`src/rtl/demux_pkg.sv`:
```
// demux_pkg: shared frame FSM encoding and parameter defaults for the demux frame driver
package demux_pkg;
  typedef enum logic [1:0] {
    IDLE  = 2'd0,
    START = 2'd1,
    DATA  = 2'd2,
    STOP  = 2'd3
  } state_t;
  localparam int CLKS_PER_BIT_DEF = 4;
  localparam int DATA_W_DEF = 8;
endpackage

```
`src/rtl/bit_timer.sv`:
```
// bit_timer: counts CLKS_PER_BIT cycles while enabled and flags the last cycle of each bit period
module bit_timer #(
  parameter int CLKS_PER_BIT = 4
) (
  input  logic clk,
  input  logic rst_n,
  input  logic en,
  output logic bit_tick
);
  localparam int W = CLKS_PER_BIT > 1 ? $clog2(CLKS_PER_BIT) : 1;
  localparam logic [W-1:0] LAST = W'(CLKS_PER_BIT - 1);
  logic [W-1:0] cnt;
  assign bit_tick = en && cnt == LAST;
  // Idle clears the count so every frame starts on a full bit period
  always_ff @(posedge clk or negedge rst_n)
    if (!rst_n) cnt <= '0;
    else cnt <= (!en || bit_tick) ? '0 : cnt + 1'b1;
endmodule

```
`src/rtl/demux_frame_driver.sv`:
```
// demux_frame_driver: serializes a word as start/data/stop bits onto a demux input
// while holding the demux channel select steady for the whole frame
module demux_frame_driver
  import demux_pkg::*;
#(
  parameter int CLKS_PER_BIT = CLKS_PER_BIT_DEF,
  parameter int DATA_W = DATA_W_DEF
) (
  input  logic              clk,
  input  logic              rst_n,
  input  logic              in_valid,
  output logic              in_ready,
  input  logic [DATA_W-1:0] in_data,
  input  logic [1:0]        in_chan,
  output logic              demux_in,
  output logic [1:0]        demux_signal,
  output logic              busy,
  output logic              frame_done
);
  localparam int BW = $clog2(DATA_W) + 1;
  localparam logic [BW-1:0] LAST_BIT = BW'(DATA_W - 1);
  state_t state, state_n;
  logic [BW-1:0] bit_cnt, bit_cnt_n;
  logic [DATA_W-1:0] shreg, shreg_n;
  logic tick;
  logic accept;
  bit_timer #(.CLKS_PER_BIT(CLKS_PER_BIT)) u_timer (
    .clk      (clk),
    .rst_n    (rst_n),
    .en       (state != IDLE),
    .bit_tick (tick)
  );
  assign in_ready = rst_n && state == IDLE;
  assign accept = in_valid && in_ready;
  always_ff @(posedge clk or negedge rst_n)
    if (!rst_n) state <= IDLE;
    else state <= state_n;
  always_comb begin
    state_n = state;
    bit_cnt_n = bit_cnt;
    shreg_n = shreg;
    case (state)
      IDLE: if (accept) begin
        state_n = START;
        shreg_n = in_data;
        bit_cnt_n = '0;
      end
      START: if (tick) state_n = DATA;
      DATA: if (tick) begin
        state_n = bit_cnt == LAST_BIT ? STOP : DATA;
        bit_cnt_n = bit_cnt + 1'b1;
        shreg_n = shreg >> 1;
      end
      STOP: if (tick) state_n = IDLE;
    endcase
  end
  // Outputs are registered from the next state so the line changes on the same edge as the FSM
  always_ff @(posedge clk or negedge rst_n)
    if (!rst_n) begin
      bit_cnt <= '0;
      shreg <= '0;
      demux_in <= 1'b0;
      demux_signal <= 2'b00;
      busy <= 1'b0;
      frame_done <= 1'b0;
    end else begin
      bit_cnt <= bit_cnt_n;
      shreg <= shreg_n;
      demux_in <= state_n == START || (state_n == DATA && shreg_n[0]);
      busy <= state_n != IDLE;
      frame_done <= state == STOP && state_n == IDLE;
      if (accept) demux_signal <= in_chan;
    end
endmodule

```
`config.mk`:
```
export PLATFORM = ihp-sg13g2
export DESIGN_NAME = demux_frame_driver
export DESIGN_NICKNAME = d
export VERILOG_FILES = /design/src/rtl/demux_pkg.sv /design/src/rtl/bit_timer.sv /design/src/rtl/demux_frame_driver.sv
export SDC_FILE = /design/constraint.sdc
export NUM_CORES = 1
export LEC_CHECK = 0
export BUFFER_PORTS_ARGS = -buffer_cell sg13g2_buf_4
export CORE_AREA = 20 20 83 86
export CTS_CLUSTER_DIAMETER = 80
export CTS_CLUSTER_SIZE = 5
export DETAILED_ROUTE_END_ITERATION = 10
export DIE_AREA = 0 0 103 106
export MAX_ROUTING_LAYER = Metal4
export PLACE_DENSITY = 0.74
export SETUP_SLACK_MARGIN = 0.3
export SYNTH_ARGS = -nofsm -noshare
export SYNTH_HDL_FRONTEND = slang
export SYNTH_HIERARCHICAL = 1
export SYNTH_SLANG_ARGS = --single-unit
```
`constraint.sdc`:
```
create_clock -name clk -period 1.1 [get_ports clk]
set_input_delay 0.275 -clock clk [delete_from_list [all_inputs] [get_ports clk]]
set_output_delay 0.275 -clock clk [all_outputs]
set_load 0.005 [all_outputs]
```
==> results.toml, run 1 <==
[timing]
worst_pin_slew_ps = 229
hold_violations = 0
maxSlewViolCount = 0
setup_violations = 0
fanout_violations = 0
fin_crit_sh_pct = 97.8
slew-limit-headroom_pct = 90.9
fmax_ghz = 0.930
rsz0062_at_grt = "yes"
tns_ps = 0
period_minus_slack_ps = 1080
fin_skew_ps = 3.48
hold_ws_ps = 247

[setup_path]
crit_fanout = 7
r2r_setup_slack_ps = 20
ff2ff_path_depth = 8
cp_slowest_stage_delay_ps = 200
end_kind = "register"
critPathKind = "reg -> reg"
required_ps = 1190
path_delay_family = "simple AND/OR/NAND/NOR gates"
setup.worst_path.start = "state[1]"
path_buf_inv = 2
critPathSlowestCell = "dfrbpq_2"
worstPathArrival_ps = 1160
reg2reg_to = "demux_in"
start_kind = "register"
crit_path_cell_trace = "nor2_2 -> inv_2 -> and3_2 -> nand3b_1 -> buf_2 -> or4_1 -> a21oi_2 -> nor3_2"
worstReg2RegStart = "state[1]"

[cts]
cts_tree = "done"
clk_latency_ps = 200
cts_buffer_depth = 2
clkSinkCount = 21
cts_root_buf = "buf_2"
cts_buffers = 5
cts-htree-levels = 2
clk_pin_slew_ps = 60

[global_route]
antenna_found_initial = 0
first_global_vias = 837
grt_max_degree = 9
grt-ovfl-total = 0
grt_pass1_wl_um = 5260
grt_use_total_pct = 6.40

[drt]
drt_iter0_markers = 73
antenna_left = 0
drcViolationCount = 0
drtPass1Iterations = 4
routed_wl_um = 3250
wl_per_cell_um = 22.3
num_vias = 815
via_per_inst = 5.58

[floorplan]
rows = 16
die_width_um = 103
die_height_um = 106
io_pins = 19
tapCellCount = 0
core-area_sq_mm = 0.00377
die_area_sq_mm = 0.0109
initial_utilization_pct = 49.3

[yosys]
synth_cell_type_count = 28
synth_cells = 99
ys_warn_count = 4
ys_ff_latch = 21
yosysSeqAreaShare_pct = 55.3
avgSynthCellArea_sq_um = 18.8
synth_top_cell_by_area = "dfrbpq_1"
synth_top_area_share_pct = 55.3
syn_area_sq_mm = 0.00186
syn_nets = 112
synth_common_cells = "dfrbpq_1 (21), inv_1 (12), o21ai_1 (9)"
post-synth-top-count-cell = "dfrbpq_1"
synth_ff_type = "dfrbpq_1"
yosys-top-cells-area = "dfrbpq_1 (55%), o21ai_1 (4.4%), buf_8 (3.8%), inv_1 (3.5%), a22oi_1 (3.5%)"

[power_and_ir_drop]
irDropWorstVdd_mv = 3.83
netSwitchingPower_uw = 282
power_leakage_uw = 0.103
internal-power_uw = 1360
swShare_pct = 17.2
pwr-share-comb_pct = 13.8
power_frac_seq_pct = 70.4
powerDensity_mw_per_mm2 = 692
clockPowerShare_pct = 15.7

[cells_and_area]
n_antenna_cell = 0
fill_cells = 197
regArea_sq_mm = 0.00104
fin_nets = 158
multi_input_area_sq_um = 684
drive_gt1_share_pct = 32.9
area_growth_pct = 27.2

[min_path]
hp-start = "in_data[7]"
holdPathStages = 3
hold_path_class = "in -> reg"
hold_end = "shreg[7]"

[placed_design]
buffer_ports.inserted = 18
gp_congestion = 0.670
dp_hpwl_um = 2300

[status]
run_status = "finished clean"

[flow_run]
max_cap_violations = 0
[worst register-to-register path, stage delays in order, from the launching register on]
cell and delay, ps:
dfrbpq_2 200, nor2_2 40, inv_2 30, and3_2 160
nand3b_1 110, buf_2 110, or4_1 200, a21oi_2 80
nor3_2 30
[sequential cells by signal, summed over array words and instances, names as in the netlist]
register      count
u_timer/cnt       2
state             2
bit_cnt           4
demux_signal      2
shreg             8
demux_in          1
busy              1
frame_done        1
[repair_timing]
item                                    in CTS  in global routing
hold buffers                                 0                  0
resized for setup                           14                  8
setup buffers                               11                  2
pin swaps                                    9                  5
endpoints found under the setup margin      19                 21
[final cells by class]
class	count	area share (%)
inverters	12	2.84
clock inverters	3	0.690
multi-input cells	61	28.9
clock buffers	5	1.92
flip-flops and latches	21	43.8
repair buffers	44	21.9
[layout by cell type, fill, tap and decap left out]
master     n
nand2b_1   1
buf_2     10
dfrbpq_1  17
and2_2     2
nand2_2    1
or4_1      1
o21ai_1    9
and2_1     4
or2_2      1
nor2b_1    4
nand2_1    5
buf_1     19
and3_2     1
a21oi_2    1
inv_2      1
a22oi_1    6
buf_4     15
a21oi_1    1
nand3b_1   2
xor2_1     3
nor2_1     3
nor3_2     2
nor4_2     2
nor2_2     3
mux2_1     2
buf_8      5
and4_1     1
and3_1     1
a221oi_1   1
xnor2_1    2
inv_1     14
nand3_1    2
dfrbpq_2   4
[cell families (layout without fill, tap and decap cells)]
group / after synthesis / in the layout / share of synthesized area [%]
muxes: 2 / 2 / 1.95
and+or+nand+nor: 36 / 36 / 18.7
xor gates and xnor gates: 5 / 5 / 3.90
buffers and inverters: 17 / 64 / 10.2
DFF: 21 / 21 / 55.3
AOI/OAI and AO/OA: 18 / 18 / 9.93
[routing by layer]
layer | wire (um) | part of all wire [%] | vias up | global-route usage [%]
Metal1 | - | - | 438 | -
Metal2 | 1790 | 55 | 363 | 12.5
Metal4 | 77 | 2.4 | 0 | 0
Metal3 | 1380 | 42 | 14 | 6.65
Metal5 | 0 | 0 | - | -
[worst max path at each step]
| stage | cells after the start | slack [ps] | endpoint |
|---|---|---|---|
| 2_1_floorplan | 8 | -20 | demux_in |
| 3_5_place_dp | 8 | 10 | demux_in |
| 5_1_grt | 8 | -30 | demux_in |
| 4_1_cts | 8 | 30 | demux_in |
| 6_report | 8 | 20 | demux_in |
| 3_3_place_gp | 5 | 50 | demux_signal[0] |
[power by group through the flow]
stage / Combinational (uW) / Clock [uW] / Sequential [uW]
floorplan: 132 / 0 / 1160
global placement: 185 / 0 / 1160
global route: 251 / 301 / 1160
finish: 227 / 258 / 1150
CTS: 210 / 267 / 1150
detailed placement: 188 / 0 / 1170
[stage by stage]
stage	worst slack (ps)	util, %	power (uW)	instances	instance area (sq um)
after floorplan	-21.3	-	1290	99	1890
after global placement	52.2	56.2	1350	125	2120
after detailed placement	14.5	56.2	1350	125	2120
after CTS	25.6	61.3	1630	144	2310
after global routing	-33.5	62.7	1710	146	2370
final	24.2	62.7	1640	146	2370
No activity file was read; power rests on OpenSTA's default activity.
==> run 2: changes to the inputs <==
--- a/config.mk
+++ b/config.mk
@@ -5,14 +5,14 @@
 export SDC_FILE = /design/constraint.sdc
 export NUM_CORES = 1
 export LEC_CHECK = 0
-export BUFFER_PORTS_ARGS = -buffer_cell sg13g2_buf_4
 export CORE_AREA = 20 20 83 86
 export CTS_CLUSTER_DIAMETER = 80
 export CTS_CLUSTER_SIZE = 5
 export DETAILED_ROUTE_END_ITERATION = 10
 export DIE_AREA = 0 0 103 106
+export DONT_BUFFER_PORTS = 1
 export MAX_ROUTING_LAYER = Metal4
-export PLACE_DENSITY = 0.74
+export PLACE_DENSITY = 0.68
 export SETUP_SLACK_MARGIN = 0.3
 export SYNTH_ARGS = -nofsm -noshare
 export SYNTH_HDL_FRONTEND = slang
==> run 2 against run 1 <==
Setup slack better by 47 ps; clock power grew 3%; critical endpoint unchanged; fmax grew 4.5%; largest cell class unchanged; sequential power is essentially flat.
==> results.toml, run 2 (synthesized netlist as in run 1, its figures left out) <==
[timing]
fmax_ghz = 0.972
worst_pin_slew_ps = 160
setup_violations = 0
fin_crit_sh_pct = 93.6
maxSlewViolCount = 0
fanout_violations = 0
fin_skew_ps = 5.47
hold_violations = 0
period_minus_slack_ps = 1030
slew-limit-headroom_pct = 93.6
setup_ws_ps = 70.9
rsz0062_at_grt = "yes"
hold_ws_ps = 171

[cells_and_area]
fin_nets = 125
n_antenna_cell = 0
reg_top3 = "shreg x8, bit_cnt x4"
area_growth_pct = 4.00
final_common_cell = "dfrbpq_1"
fill_cells = 222
largest_register_ffs = 8
finalInstanceArea_sq_mm = 0.00194
drive_gt1_share_pct = 20.4
largest-register = "shreg"
final_cell_mix = "dfrbpq_1 (19), inv_1 (14), o21ai_1 (9), buf_2 (9)"

[floorplan]
die_height_um = 106
io_pins = 19
rows = 16
tapCellCount = 0
die_width_um = 103
initial_utilization_pct = 49.3
die_area_sq_mm = 0.0109
core-area_sq_mm = 0.00377

[power_and_ir_drop]
powerDensity_mw_per_mm2 = 798
pwr-share-comb_pct = 8.5
power_leakage_uw = 0.122
swShare_pct = 16.8
clockPowerShare_pct = 17.1
irDropWorstVdd_mv = 5.25
internal-power_uw = 1290
netSwitchingPower_uw = 260
power_frac_seq_pct = 74.4

[placed_design]
post_dp_cell_area_sq_mm = 0.00181
dp_slack_ps = 52.4
dp_hpwl_um = 1990
gp_congestion = 0.617
buffer_ports.inserted = 0

[setup_path]
setup.worst_path.start = "state[1]"
crit_fanout = 7
start_kind = "register"
crit_path_cell_trace = "nor2_2 -> inv_2 -> and3_2 -> nand3b_1 -> buf_1 -> nor4_2 -> nor4_2 -> nor3_2"
worstPathArrival_ps = 1110
cp_slowest_stage_delay_ps = 200
critPathKind = "reg -> reg"
worstReg2RegStart = "state[1]"
end_kind = "register"
required_ps = 1180
ff2ff_path_depth = 8
cpMostUsedCell = "nor4_2"
critPathSlowestCell = "dfrbpq_2"

[status]
run_status = "finished clean"

[drt]
drtPass1Iterations = 2
drcViolationCount = 0
wl_per_cell_um = 23.6
antenna_left = 0
via_per_inst = 5.91
drt_iter0_markers = 19
routed_wl_um = 2670
num_vias = 668

[global_route]
grt_max_degree = 24
grt-ovfl-total = 0
first_global_vias = 709
metal3_usage_pct = 6.16
grt_use_total_pct = 5.10
top_usage_layer = "Metal2"
grtUsagemetal2_pct = 8.74
antenna_found_initial = 0
grt_use_metal4_pct = 0
grt_pass1_wl_um = 4100

[min_path]
hold_path_class = "in -> async"

[cts]
cts_hold_buf = 0
clkSinkCount = 21
cts_buffers = 5
clk_pin_slew_ps = 70
cts-htree-levels = 2
cts_buffer_depth = 2
cts_root_buf = "buf_2"
cts_tree = "done"
clk_latency_ps = 200

[flow_run]
max_cap_violations = 0
## run 2: per-stage QoR
step / instances / setup TNS (ps) / utilization, % / total power [uW]
after floorplan: 99 / -21.3 / - / 1290
after global placement: 101 / 0 / 48.0 / 1290
after detailed placement: 101 / 0 / 48.0 / 1290
after CTS: 113 / 0 / 51.2 / 1560
after global routing: 113 / 0 / 51.3 / 1610
final: 113 / 0 / 51.3 / 1550
## run 2: what timing repair did
item / 4_1_cts / 5_1_grt
gates resized for setup: 10 / 1
gates cloned: 0 / 0
setup buffers: 4 / 0
endpoints found under the setup margin: 19 / 19
pin swaps: 3 / 3
## run 2: layer usage
metal   vias up  wire [um]
Metal4        0         17
Metal1      373          -
Metal5        -          0
Metal2      291       1420
Metal3        4       1230
## run 2: final cells by class
type | instances | area (sq um) | share of cell area (%)
clock buffer | 5 | 45.4 | 2.34
clock inverter | 3 | 16.3 | 0.843
inverter | 12 | 67.1 | 3.47
multi-input combinational | 61 | 671 | 34.7
sequential | 21 | 1030 | 53.3
timing repair buffer | 11 | 103 | 5.34
## run 2: critical path, delay by kind of cell (launching register included)
kind	cells	cell delay, ps
flops	1	200
simple gates	6	590
buf+inv	2	130
## run 2: path summary, 6_finish.rpt
check / to / slack, ps
max: demux_in / 70
min: u_timer/cnt[1] / 170
max reg2reg: demux_in / 70
min reg2reg: u_timer/cnt[0] / 290
max in group asynchronous: demux_signal[1] / 900
min in group clk: shreg[7] / 180
## run 2: power by group through the flow
stage	logic [uW]	registers, uW	clock network (uW)
after CTS	132	1150	279
after global placement	122	1170	0
after floorplan	132	1160	0
final	132	1150	265
after global routing	146	1150	312
after detailed placement	124	1170	0
